===== src/rtl/debounce_pkg.sv =====
// Shared types and default constants for the debounce/synchroniser block.
package debounce_pkg;

  // Defaults used when the top-level parameters are not overridden
  localparam int SYNC_STAGES_DEF     = 2;
  localparam int DEBOUNCE_CYCLES_DEF = 4;

  // Two stable levels plus one "pending" state per direction
  typedef enum logic [1:0] {
    ST_LOW    = 2'd0,
    PEND_HIGH = 2'd1,
    ST_HIGH   = 2'd2,
    PEND_LOW  = 2'd3
  } debounce_state_t;

endpackage


===== src/rtl/sync_chain.sv =====
// Multi-flop synchroniser for a single asynchronous level.
// Reusable on its own; the output is the last flop of the chain.
module sync_chain #(
  parameter int STAGES = 2
) (
  input  logic clk,
  input  logic reset_n,
  input  logic d_i,
  output logic q_o
);

  logic [STAGES-1:0] sync_q;

  // Shift the raw level through the chain; stage 0 is the metastable-risk flop
  always_ff @(posedge clk or negedge reset_n) begin
    if (!reset_n) begin
      sync_q <= '0;
    end else begin
      sync_q <= {sync_q[STAGES-2:0], d_i};
    end
  end

  assign q_o = sync_q[STAGES-1];

endmodule


===== src/rtl/debounce_sync.sv =====
// Synchronise a bouncy external level and accept a new level only after it
// has been seen for DEBOUNCE_CYCLES consecutive synchronised samples.
// A pending change that breaks early is dropped with a one-cycle glitch_o.
module debounce_sync
  import debounce_pkg::*;
#(
  parameter int SYNC_STAGES     = SYNC_STAGES_DEF,
  parameter int DEBOUNCE_CYCLES = DEBOUNCE_CYCLES_DEF
) (
  input  logic clk,
  input  logic reset_n,
  input  logic raw_i,
  output logic clean_o,
  output logic busy_o,
  output logic glitch_o
);

  // Counter only has to reach DEBOUNCE_CYCLES-1, so it never wraps
  localparam int CNT_W = $clog2(DEBOUNCE_CYCLES);
  localparam logic [CNT_W-1:0] CNT_MAX = CNT_W'(DEBOUNCE_CYCLES - 1);
  localparam logic [CNT_W-1:0] CNT_ONE = CNT_W'(1);

  logic            sync;
  debounce_state_t state_q;
  logic [CNT_W-1:0] cnt_q;
  logic            clean_q;
  logic            busy_q;
  logic            glitch_q;

  sync_chain #(
    .STAGES (SYNC_STAGES)
  ) u_sync (
    .clk     (clk),
    .reset_n (reset_n),
    .d_i     (raw_i),
    .q_o     (sync)
  );

  // Qualification FSM; counter and all outputs are registered with the state
  always_ff @(posedge clk or negedge reset_n) begin
    if (!reset_n) begin
      state_q  <= ST_LOW;
      cnt_q    <= '0;
      clean_q  <= 1'b0;
      busy_q   <= 1'b0;
      glitch_q <= 1'b0;
    end else begin
      glitch_q <= 1'b0;
      case (state_q)
        ST_LOW: begin
          if (sync) begin
            state_q <= PEND_HIGH;
            cnt_q   <= CNT_ONE;
            busy_q  <= 1'b1;
          end
        end
        ST_HIGH: begin
          if (!sync) begin
            state_q <= PEND_LOW;
            cnt_q   <= CNT_ONE;
            busy_q  <= 1'b1;
          end
        end
        PEND_HIGH: begin
          if (sync) begin
            if (cnt_q == CNT_MAX) begin
              state_q <= ST_HIGH;
              clean_q <= 1'b1;
              cnt_q   <= '0;
              busy_q  <= 1'b0;
            end else begin
              cnt_q <= cnt_q + CNT_ONE;
            end
          end else begin
            // Level broke before qualification: fall back, keep clean_o
            state_q  <= ST_LOW;
            cnt_q    <= '0;
            busy_q   <= 1'b0;
            glitch_q <= 1'b1;
          end
        end
        PEND_LOW: begin
          if (!sync) begin
            if (cnt_q == CNT_MAX) begin
              state_q <= ST_LOW;
              clean_q <= 1'b0;
              cnt_q   <= '0;
              busy_q  <= 1'b0;
            end else begin
              cnt_q <= cnt_q + CNT_ONE;
            end
          end else begin
            state_q  <= ST_HIGH;
            cnt_q    <= '0;
            busy_q   <= 1'b0;
            glitch_q <= 1'b1;
          end
        end
        default: begin
          state_q <= ST_LOW;
          cnt_q   <= '0;
          busy_q  <= 1'b0;
        end
      endcase
    end
  end

  assign clean_o  = clean_q;
  assign busy_o   = busy_q;
  assign glitch_o = glitch_q;

endmodule


===== config.mk =====
export PLATFORM = asap7
export DESIGN_NAME = debounce_sync
export DESIGN_NICKNAME = d
export VERILOG_FILES = /design/src/rtl/debounce_pkg.sv /design/src/rtl/sync_chain.sv /design/src/rtl/debounce_sync.sv
export SDC_FILE = /design/constraint.sdc
export NUM_CORES = 1
export LEC_CHECK = 0
export ABC_CLOCK_PERIOD_IN_PS = 186
export BUFFER_PORTS_ARGS = -buffer_cell BUFx2_ASAP7_75t_R
export CAP_MARGIN = 10
export CORE_AREA = 2.5 2.5 6.6 6.8
export CORNER = BC
export CTS_CLUSTER_DIAMETER = 15
export DETAILED_ROUTE_END_ITERATION = 8
export DIE_AREA = 0 0 9.1 9.3
export SLEW_MARGIN = 20
export SYNTH_ARGS = -nofsm -noshare
export SYNTH_HDL_FRONTEND = slang
export SYNTH_HIERARCHICAL = 1
export SYNTH_MINIMUM_KEEP_SIZE = 0
export SYNTH_SLANG_ARGS = --single-unit

===== constraint.sdc =====
# times in ps, capacitances in fF
create_clock -name clk -period 186 [get_ports clk]
set_clock_uncertainty 20 [all_clocks]
set_input_delay 27.9 -clock clk [delete_from_list [all_inputs] [get_ports clk]]
set_output_delay 27.9 -clock clk [all_outputs]
set_load 0.5 [all_outputs]

== After elaboration in Yosys (flattened, before gate mapping) ==
Index checks and enable logic that the tools add are counted.
Storage, ports and cells
  bits of input ports: 3
  output and inout bits: 3
  logic and storage cells: 50
  flip-flop bits (word level): 9
Operators by class
  reductions and logical operators: 5
  equal/unequal tests: 12
  muxes and demuxes: 26
  add/subtract/negate cells: 1
Operators with widths (number)
  2-bit two-way mux: 10
  2-bit case mux with 4 select lines: 2
  1-bit two-way mux: 11
  2-bit inequality test, second input constant: 4
  2-bit equality test, second input constant: 3
  5-bit AND reduction: 1
  2-bit by 1-bit inequality test with 1-bit output, second input constant: 2
  1-bit case mux with 2 select lines: 2
  1-bit case mux with 4 select lines: 1
  4-bit AND reduction: 1
  3-bit by 2-bit inequality test with 1-bit output, second input constant: 1
  3-bit inequality test, second input constant: 1
  2-bit by 1-bit adder with 2-bit output, second input constant: 1
  2-bit by 1-bit equality test with 1-bit output, second input constant: 1
  2-bit logical NOT: 1
  2-bit AND reduction: 1
  2-bit nonzero test: 1

== Longest topological paths before layout ==
Gate-level depths: netlist (run 1).
  depth after elaboration: 4
  gate-level depth with buffers: 4
  depth with buffers taken out: 4

== By module ==
Netlist (run 1), hierarchy kept.
Modules (own cells, without submodules)
  debounce_sync: instances 1, sequential area each 2.654 um^2, cells each 31, area each 4.811 um^2
  sync_chain: instances 1, sequential area each 0.758 um^2, cells each 5, area each 0.948 um^2

== Least setup slack after synthesis (run 1) ==
No wires, ideal clock.
  path kind: reg2reg
  start: reg state_q[0]
  end: reg clean_q, in the netlist clean_o
  buffers on the path: 0
  data arrival time: 112.5 ps
  cell stages (with the launch flop): 4
  required time: 151.3 ps
  library setup time: 14.7 ps
  clock period less this slack: 147.1 ps
  slack: 38.9 ps
  cell sequence: DFFASRHQNx1 OR3x2 NOR2x1 OA22x2
Between the ends
  longest elaborated chain between the ends: 3
  elaborated cells on any way between the ends: 9
  those cells by class: eq/ne: 6; mux: 1; reduce/logical: 2
RTL lines
  start, declared: RTL line debounce_sync.sv:24  | debounce_state_t state_q;
  start signal, assigned: RTL line debounce_sync.sv:42  | state_q <= ST_LOW;
  start signal, assigned: RTL line debounce_sync.sv:52  | state_q <= PEND_HIGH;
  start signal, assigned: RTL line debounce_sync.sv:59  | state_q <= PEND_LOW;
  2-bit by 1-bit equality test with 1-bit output or 2-bit equality test (tied branches): RTL line debounce_sync.sv:49  | case (state_q)
  2-bit by 1-bit inequality test with 1-bit output (no source line) (tied with other cells)
  5-bit AND reduction (no source line)
  end signal, assigned: RTL line debounce_sync.sv:44  | clean_q <= 1'b0;
  end signal, assigned: RTL line debounce_sync.sv:68  | clean_q <= 1'b1;
  end signal, assigned: RTL line debounce_sync.sv:86  | clean_q <= 1'b0;
  end, declared: RTL line debounce_sync.sv:26  | logic clean_q;
Parallel ways exist; a longest one is shown, timed or not.
A chain may end at the register's enable or synchronous reset.

== Worst setup path after layout (run 1) ==
  start: reg u_sync.sync_q[1]
  end: reg cnt_q[1]
Between the ends
  longest elaborated chain between the ends: 2
  elaborated cells on any way between the ends: 6
  those cells by class: eq/ne: 2; mux: 3; reduce/logical: 1
RTL lines
  start, declared: RTL line sync_chain.sv:12  | logic [STAGES-1:0] sync_q;
  start signal, assigned: RTL line sync_chain.sv:19  | sync_q <= {sync_q[STAGES-2:0], d_i};
  2-bit two-way mux (tied with other cells): RTL line debounce_sync.sv:83  | if (!sync) begin
  2-bit case mux with 4 select lines or 2-bit AND reduction (tied branches)
  end signal, assigned: RTL line debounce_sync.sv:72  | cnt_q <= cnt_q + CNT_ONE;
  end signal, assigned: RTL line debounce_sync.sv:90  | cnt_q <= cnt_q + CNT_ONE;
  end, declared: RTL line debounce_sync.sv:25  | logic [CNT_W-1:0] cnt_q;
Parallel ways exist; a longest one is shown, timed or not.

==> impl_metrics.yaml, run 1 <==
route:
  drt_iter0_drc: 1
  wire_per_inst_um: 0.9318
  detail-route-antenna-nets: 0
  vias: 368
  viasPerCell: 4.182
  drt_wl_total_um: 82
  m3_length_um: 37
  dr.pass1.iters: 3
  dr_wl_m4_um: 8
  wl_m2_um: 33
  drc_errors: 0
worst_setup_path:
  path_depth: 4
  critPathSlowestCell: "DFFASRHQNx1"
  critPathRequiredTime_ps: 181
  crit_chain: "INVx3 > XNOR2x2 > OR3x1 > OAI21x1"
  path_buf_inv: 1
  critPathKind: "register to register"
  r2r-start: "u_sync/sync_q[1]"
  r2r_slack_ps: 34
  cp_top_family: "flip-flops"
  r2r_cells: 4
  startpoint_type: "register"
  crit_path_end_kind: "register"
  reg2reg_to: "cnt_q[1]"
  cp_max_fo: 6
  slowest_delay_ps: 45
  arrival_ps: 147
yosys:
  synth-compound-area-share_pct: 13.67
  synth_top_cell_area_share_pct: 59.24
  synthAdderAreaFrac_pct: 0
  synth.cell_area_um2: 5.759
  synth_top_cell_by_area: "DFFASRHQNx1"
  synth-seq-cells: 9
  synth_comb_area_leader: "compound AO/OA/AOI/OAI gates"
  synth.area.top_cells: "DFFASRHQNx1 (59%), INVx1 (4.6%), OAI21x1 (4.1%)"
  syn-instance-count: 36
  ys_seq_area_share_pct: 59.24
  ys.warnings.count: 33
  synthXorXnorAreaFrac_pct: 5.570
  synth-simple-area-share_pct: 12.91
  ys_types: 17
  syn_area_per_cell_um2: 0.1600
worst_hold_path:
  holdPathEnd: "u_sync/sync_q[0]"
  hold_path.class: "primary input to register"
  hold_depth: 3
  worstHoldStart: "raw_i"
clock_tree:
  clock-root-buffer: "BUFx2"
  cts_buffers: 3
  path_clk_slew_ps: 13
  htreeDepth: 1
  ctsResizeCount: 0
  clk_path_buf_depth: 2
  cts_sinks: 9
  cts_tree: "done"
  clk_latency_ps: 28
global_route:
  overflow: 0
  grt_pass1_wl_um: 155
  track_usage_pct: 1.482
  grt_max_degree: 10
  first_global_vias: 377
final_layout:
  final_common_cell: "BUFx2"
  nets: 62
  seqCellArea_um2: 3.412
  area_delta_synth_final_pct: 39.75
  diodes: 0
  drive_above_1_share_pct: 41.38
  final_cell_mix: "BUFx2 (14), DFFASRHQNx1 (9), TIEHIx1 (9), INVx1 (6)"
  fill_cells: 96
  multi_input_area_um2: 1.852
floorplan:
  dieHeight_um: 9.300
  initial_core_util_pct: 35.11
  coreArea_um2: 16.40
  die_area_um2: 84.63
  rows: 15
  io-pin-count: 6
  die_x_um: 9.100
placed_design:
  dp_hpwl_um: 65.80
  gp_congestion: 0.4349
  io_buffers: 5
timing:
  period_share_pct: 81.61
  slew_violations: 0
  fmax_ghz: 6.588
  fin_tns_setup_ps: 0
  fin_hold_ws_ps: 1.954
  tightest_slew_ps: 39.97
  max_slew_margin_pct: 87.51
  rsz0062_at_grt: "no"
  finalHoldViolCount: 0
  period_needed_ps: 151.8
  setup_viol: 0
outcome:
  outcome: "finished clean"
run:
  cap_violations: 0
pwr:
  peakVddDrop_mv: 7.498
  cellPowerDensity_nw_per_um2: 36940
  leakage_nw: 3.364
-- timing repair --
| item | 4_1_cts | 5_1_grt |
|---|---|---|
| setup buffers | 0 | 0 |
| endpoints found under the hold margin | 10 | 0 |
| hold buffers | 5 | 0 |
-- per-stage QoR --
stage	std cells	utilization [%]	total power, W	worst slack [ps]	instance area [um2]
after floorplan	43	-	0.0002158	38.88	6.065
after global routing	88	49.07	0.0003106	30.46	8.048
after global placement	79	45.07	0.0002442	36.93	7.392
final	88	49.07	0.0002973	34.20	8.048
after detailed placement	79	45.07	0.0002446	35.62	7.392
after CTS	88	49.07	0.0002998	33.93	8.048
-- tightest hold or removal path: cells and delay by family --
kind / cells / cell delay (ps)
buf+inv: 3 / 34
-- final cells by class --
class	count	area share [%]
clock buffer	4	3.623
tie	9	4.891
timing repair buffer	11	10.14
sequential	9	42.39
tap	30	10.87
multi-input combinational	17	23.01
inverter	8	5.072
-- logic make-up (layout without fill, tap and decap cells) --
group                     Yosys count  count (layout)
other                               2               9
buffers and inverters               8              23
xor gates and xnor gates            2               2
AOI/OAI and AO/OA                   7               7
DFF                                 9               9
and+or+nand+nor                     8               8
-- synthesized netlist by cell type --
master / number
OR2x4: 1
OA21x2: 1
TIEHIx1: 2
NOR2x1: 2
AND2x2: 1
OAI21x1: 2
OA22x2: 1
XNOR2x2: 1
AO22x1: 1
INVx3: 2
OR3x1: 1
NAND2x1: 2
OR3x2: 1
INVx1: 6
DFFASRHQNx1: 9
AO21x1: 2
XOR2x2: 1
-- sequential cells by signal, indices dropped and copies added, names as in the netlist --
register / flops
state_q: 2
cnt_q: 2
clean_o: 1
u_sync/sync_q: 2
glitch_o: 1
busy_o: 1
-- metal layers --
layer | part of all wire, % | vias up | global-route usage, %
M1 | - | 143 | -
M2 | 40 | 211 | 2.743
M3 | 45 | 10 | 2.467
M4 | 9.8 | 4 | 1.290
M5 | 4.9 | 0 | 0.9082
M6 | 0 | 0 | 0
M7 | 0 | - | 0
-- report_power, final --
group	switching [W]	total (W)	leakage [nW]	internal, W
Sequential	0.0000203	0.000124	1.02	0.000104
Combinational	0.0000542	0.000119	2.17	0.0000649
Clock	0.0000253	0.0000537	0.174	0.0000284
-- worst max-delay path by stage --
stage / endpoint / start / slack [ps]
finish: cnt_q[1] / u_sync/sync_q[1] / 34
global route: cnt_q[1] / u_sync/sync_q[1] / 30
CTS: cnt_q[1] / u_sync/sync_q[1] / 34
detailed placement: cnt_q[1] / u_sync/sync_q[1] / 36
global placement: cnt_q[1] / u_sync/sync_q[1] / 37
floorplan: clean_o / state_q[0] / 39
Power figures use the tool's default switching activity.
==> run 2: changes to the inputs <==
--- a/config.mk
+++ b/config.mk
@@ -5,7 +5,7 @@
 export SDC_FILE = /design/constraint.sdc
 export NUM_CORES = 1
 export LEC_CHECK = 0
-export ABC_CLOCK_PERIOD_IN_PS = 186
+export ABC_CLOCK_PERIOD_IN_PS = 127
 export BUFFER_PORTS_ARGS = -buffer_cell BUFx2_ASAP7_75t_R
 export CAP_MARGIN = 10
 export CORE_AREA = 2.5 2.5 6.6 6.8
==> constraint.sdc (replaced) <==
# times in ps, capacitances in fF
create_clock -name clk -period 127 [get_ports clk]
set_clock_uncertainty 20 [all_clocks]
set_input_delay 19.05 -clock clk [delete_from_list [all_inputs] [get_ports clk]]
set_output_delay 19.05 -clock clk [all_outputs]
set_load 0.5 [all_outputs]
==> impl_metrics.yaml, run 2 (same netlist as run 1, synthesis figures left out) <==
worst_setup_path:
  critPathSlowestCell: "DFFASRHQNx1"
  crit_path_end_kind: "register"
  critPathKind: "register to register"
  crit_chain: "INVx3 > XNOR2x2 > OR3x1 > OAI21x1"
  r2r_cells: 4
  cp_max_fo: 4
  slowest_delay_ps: 45
  critPathRequiredTime_ps: 122
  startpoint_type: "register"
  arrival_ps: 141
route:
  drc_errors: 0
  drt_iter0_drc: 3
  vias: 396
  viasPerCell: 4.000
  detail-route-antenna-nets: 0
  dr.pass1.iters: 3
  wire_per_inst_um: 0.9394
  drt_wl_total_um: 93
final_layout:
  final_cell_mix: "BUFx3 (14), BUFx2 (12), DFFASRHQNx1 (9), TIEHIx1 (9), INVx1 (6)"
  largestRegisters: "cnt_q: 2 flops, state_q: 2 flops, u_sync/sync_q: 2 flops"
  drive_above_1_share_pct: 50.72
  final_common_cell: "BUFx3"
  area_delta_synth_final_pct: 56.96
  nets: 73
  diodes: 0
worst_hold_path:
  hold_path.class: "primary input to asynchronous set/reset pin"
pwr:
  leakage_nw: 4.314
  comb_power_share_pct: 50.4
  cellPowerDensity_nw_per_um2: 56710
  peakVddDrop_mv: 11.86
  p_seq_share_pct: 34.3
  internal_power_w: 0.0003512
  switching_share_pct: 31.50
  p_sw_w: 0.0001615
  clkPwrFrac_pct: 15.2
clock_tree:
  clk_latency_ps: 28
  cts_sinks: 9
  path_clk_slew_ps: 13
  cts_buffers: 3
  clock-root-buffer: "BUFx2"
  cts_tree: "done"
  clk_path_buf_depth: 2
  htreeDepth: 1
timing:
  max_slew_margin_pct: 90.71
  fmax_ghz: 6.849
  slew_violations: 0
  setup_ws_ps: -19.00
  finalHoldViolCount: 0
  period_share_pct: 115.0
  setup_viol: 9
  fin_hold_ws_ps: 2.121
  rsz0062_at_grt: "yes"
  tightest_slew_ps: 29.74
  period_needed_ps: 146.0
placed_design:
  io_buffers: 5
  gp_congestion: 0.4470
  dp_hpwl_um: 70.50
  preCtsSetupSlack_ps: -16.80
outcome:
  outcome: "complete, but fails checks"
  violations: "negative setup slack"
global_route:
  grt_pass1_wl_um: 163
  track_usage_pct: 1.649
  overflow: 0
  grt_max_degree: 10
  first_global_vias: 391
floorplan:
  die_area_um2: 84.63
  io-pin-count: 6
  coreArea_um2: 16.40
  initial_core_util_pct: 35.11
  rows: 15
  die_x_um: 9.100
  dieHeight_um: 9.300
run:
  cap_violations: 0
run 2: layout make-up:
| class | count | area [um2] |
|---|---|---|
| inverter | 8 | 0.4082 |
| timing repair buffer | 22 | 1.808 |
| clock buffer | 4 | 0.2916 |
| multi-input combinational | 17 | 1.852 |
| fill | 104 | 7.363 |
| tie | 9 | 0.3937 |
| tap | 30 | 0.8748 |
| sequential | 9 | 3.412 |
run 2: worst paths after layout:
kind	endpoint	start	slack, ps
worst max register to register	cnt_q[1]	u_sync/sync_q[1]	-19
max in group asynchronous	u_sync/sync_q[1]	reset_n	73
worst min-delay path	glitch_o	reset_n	2
worst min register to register	u_sync/sync_q[1]	u_sync/sync_q[0]	15
min in group clk	u_sync/sync_q[0]	raw_i	5
worst max-delay path	cnt_q[1]	u_sync/sync_q[1]	-19
run 2: worst max-delay path: cells and delay by family (launching register included):
kind	cells	cell delay (ps)
AO/OA/AOI/OAI	1	6
XOR/XNOR	1	29
buffers and inverters	1	8
flip-flops	1	45
AND/OR/NAND/NOR	1	24
run 2: power by group through the flow:
stage / clock network (W) / registers (W) / logic [W]
floorplan: 0 / 0.000190 / 0.000126
global route: 0.0000840 / 0.000180 / 0.000272
global placement: 0 / 0.000181 / 0.000211
CTS: 0.0000794 / 0.000177 / 0.000248
finish: 0.0000782 / 0.000176 / 0.000258
detailed placement: 0 / 0.000182 / 0.000214
run 2: layer usage:
layer | routed length, um | GRT usage (%) | share of wire (%)
M2 | 35 | 3.090 | 38
M3 | 44 | 2.681 | 47
M4 | 9 | 1.290 | 9.7
M5 | 5 | 1.195 | 5.4
M6 | 0 | 0 | 0
M7 | 0 | 0 | 0
run 2: per-stage QoR:
step,util [%],std cells,TNS (ps),total power (W),area (um2)
2_1_floorplan,-,43,-68.38,0.0003156,6.065
3_3_place_gp,48.27,85,-72.95,0.0003928,7.917
3_5_place_dp,48.27,85,-74.65,0.0003957,7.917
4_1_cts,54.49,98,-87.31,0.0005045,8.938
5_1_grt,55.11,99,-124.8,0.0005358,9.040
6_report,55.11,99,-92.90,0.0005127,9.040
run 2: what timing repair did:
item,in CTS,in global routing
resized for setup,2,1
endpoints found under the setup margin,8,9
pin swaps,1,2
endpoints found under the hold margin,10,0
setup buffers,3,1
hold buffers,6,0
==> run 3: changes to the inputs <==
--- a/config.mk
+++ b/config.mk
@@ -13,7 +13,8 @@
 export CTS_CLUSTER_DIAMETER = 15
 export DETAILED_ROUTE_END_ITERATION = 8
 export DIE_AREA = 0 0 9.1 9.3
-export SLEW_MARGIN = 20
+export MAX_ROUTING_LAYER = M5
+export SLEW_MARGIN = 10
 export SYNTH_ARGS = -nofsm -noshare
 export SYNTH_HDL_FRONTEND = slang
 export SYNTH_HIERARCHICAL = 1
==> impl_metrics.yaml, run 3 (same netlist as run 1, synthesis figures left out) <==
outcome:
  outcome: "complete, but fails checks"
  violations: "negative setup slack"
timing:
  max_slew_margin_pct: 90.63
  period_needed_ps: 143.5
  slew_violations: 0
  rsz0062_at_grt: "yes"
  fmax_ghz: 6.968
  finalHoldViolCount: 0
  tightest_slew_ps: 29.97
  setup_ws_ps: -16.51
  period_share_pct: 113.0
  setup_viol: 9
  fin_tns_setup_ps: -93.68
placed_design:
  dp_hpwl_um: 68.30
  preCtsSetupSlack_ps: -16.01
  dpl_cell_area_um2: 7.800
  io_buffers: 5
  gp_congestion: 0.4859
global_route:
  grt_pass1_wl_um: 161
  track_usage_pct: 2.045
  grt_max_degree: 10
  overflow: 0
  first_global_vias: 403
worst_setup_path:
  cp_top_family: "flip-flops"
  path_buf_inv: 1
  reg2reg_to: "cnt_q[1]"
  crit_end: "cnt_q[1]"
  path_depth: 4
  critPathKind: "register to register"
  r2r-start: "u_sync/sync_q[1]"
  critPathLaunch: "u_sync/sync_q[1]"
  crit_path_end_kind: "register"
  crit_chain: "INVx3 > XNOR2x2 > OR3x1 > OAI21x1"
  r2r_slack_ps: -17
  startpoint_type: "register"
  cp_max_fo: 2
  critPathSlowestCell: "DFFASRHQNx1"
  slowest_delay_ps: 45
  arrival_ps: 139
  critPathRequiredTime_ps: 123
  r2r_cells: 4
clock_tree:
  cts_buffers: 3
  clk_latency_ps: 28
  clk_path_buf_depth: 2
  cts_sinks: 9
  clock-root-buffer: "BUFx2"
  htreeDepth: 1
  path_clk_slew_ps: 13
  cts_tree: "done"
pwr:
  clkPwrFrac_pct: 14.7
  comb_power_share_pct: 51.8
  p_seq_share_pct: 33.5
  switching_share_pct: 31.90
  p_sw_w: 0.0001691
  internal_power_w: 0.0003610
  leakage_nw: 4.514
  peakVddDrop_mv: 12.82
  finalPower_w: 0.0005301
  cellPowerDensity_nw_per_um2: 57980
route:
  m3_length_um: 45
  detail-route-antenna-nets: 0
  drt_wl_total_um: 94
  viasPerCell: 3.959
  wl_m2_um: 33
  drt_iter0_drc: 14
  wire_per_inst_um: 0.9592
  dr.pass1.iters: 3
  dr_wl_m4_um: 10
  vias: 388
  drc_errors: 0
floorplan:
  dieHeight_um: 9.300
  die_area_um2: 84.63
  die_x_um: 9.100
  io-pin-count: 6
  initial_core_util_pct: 35.11
  coreArea_um2: 16.40
  rows: 15
final_layout:
  fin_area_um2: 9.142
  nets: 72
  area_delta_synth_final_pct: 58.74
  final_cell_mix: "BUFx2 (12), BUFx3 (12), DFFASRHQNx1 (9), TIEHIx1 (9), INVx1 (6)"
  largestRegisters: "cnt_q: 2 flops, state_q: 2 flops, u_sync/sync_q: 2 flops"
  fill_cells: 91
  drive_above_1_share_pct: 52.94
  diodes: 0
  postLayoutCoreUtil_pct: 55.73
run:
  cap_violations: 0
worst_hold_path:
  hold_path.class: "primary input to asynchronous set/reset pin"
==> run 3: worst min path at each step <==
stage          startpoint               end  slack (ps)  cells past startpoint
4_1_cts           reset_n            busy_o           2                      4
2_1_floorplan     reset_n            busy_o         -18                      0
6_report          reset_n          glitch_o           2                      4
5_1_grt           reset_n           clean_o           3                      4
3_5_place_dp        raw_i  u_sync/sync_q[0]         0.3                      1
3_3_place_gp        raw_i  u_sync/sync_q[0]         0.2                      1
==> run 3: tightest hold or removal path, cell delays in order <==
cell   delay [ps]
BUFx2          10
BUFx2          11
BUFx2          11
BUFx2          21
==> run 3: cell type report <==
type	count	area, um2	area share, %
clock buffers	4	0.2916	3.190
inverters	8	0.4082	4.466
multi-input cells	17	1.983	21.69
flip-flops and latches	9	3.412	37.32
well taps	30	0.8748	9.569
tie cells	9	0.3937	4.306
repair buffers	21	1.779	19.46
==> run 3: layer usage <==
layer	vias to the layer above	part of all wire, %	global-route usage [%]
M1	163	-	-
M2	207	35	2.568
M3	12	48	2.967
M4	6	11	1.340
M5	0	4.3	0.9082
M6	0	0	-
M7	-	0	-
==> run 3: what timing repair did <==
action / in CTS / in global routing
gates resized for setup: 4 / 2
setup buffers: 5 / 0
endpoints found under the setup margin: 9 / 10
pin swaps: 3 / 2
hold buffers: 6 / 0
endpoints found under the hold margin: 10 / 0
==> run 3: power by group through the flow <==
stage / sequential (W) / clock [W] / combinational (W)
3_3_place_gp: 0.000180 / 0 / 0.000224
6_report: 0.000178 / 0.0000779 / 0.000275
4_1_cts: 0.000177 / 0.0000796 / 0.000270
5_1_grt: 0.000180 / 0.0000839 / 0.000287
3_5_place_dp: 0.000180 / 0 / 0.000224
2_1_floorplan: 0.000190 / 0 / 0.000126
==> run 3: metrics by stage <==
stage	hold slack, ps	instances
finish	2.082	98
global route	2.811	98
CTS	2.118	98
detailed placement	0.2678	83
global placement	0.2031	83
floorplan	-17.85	43
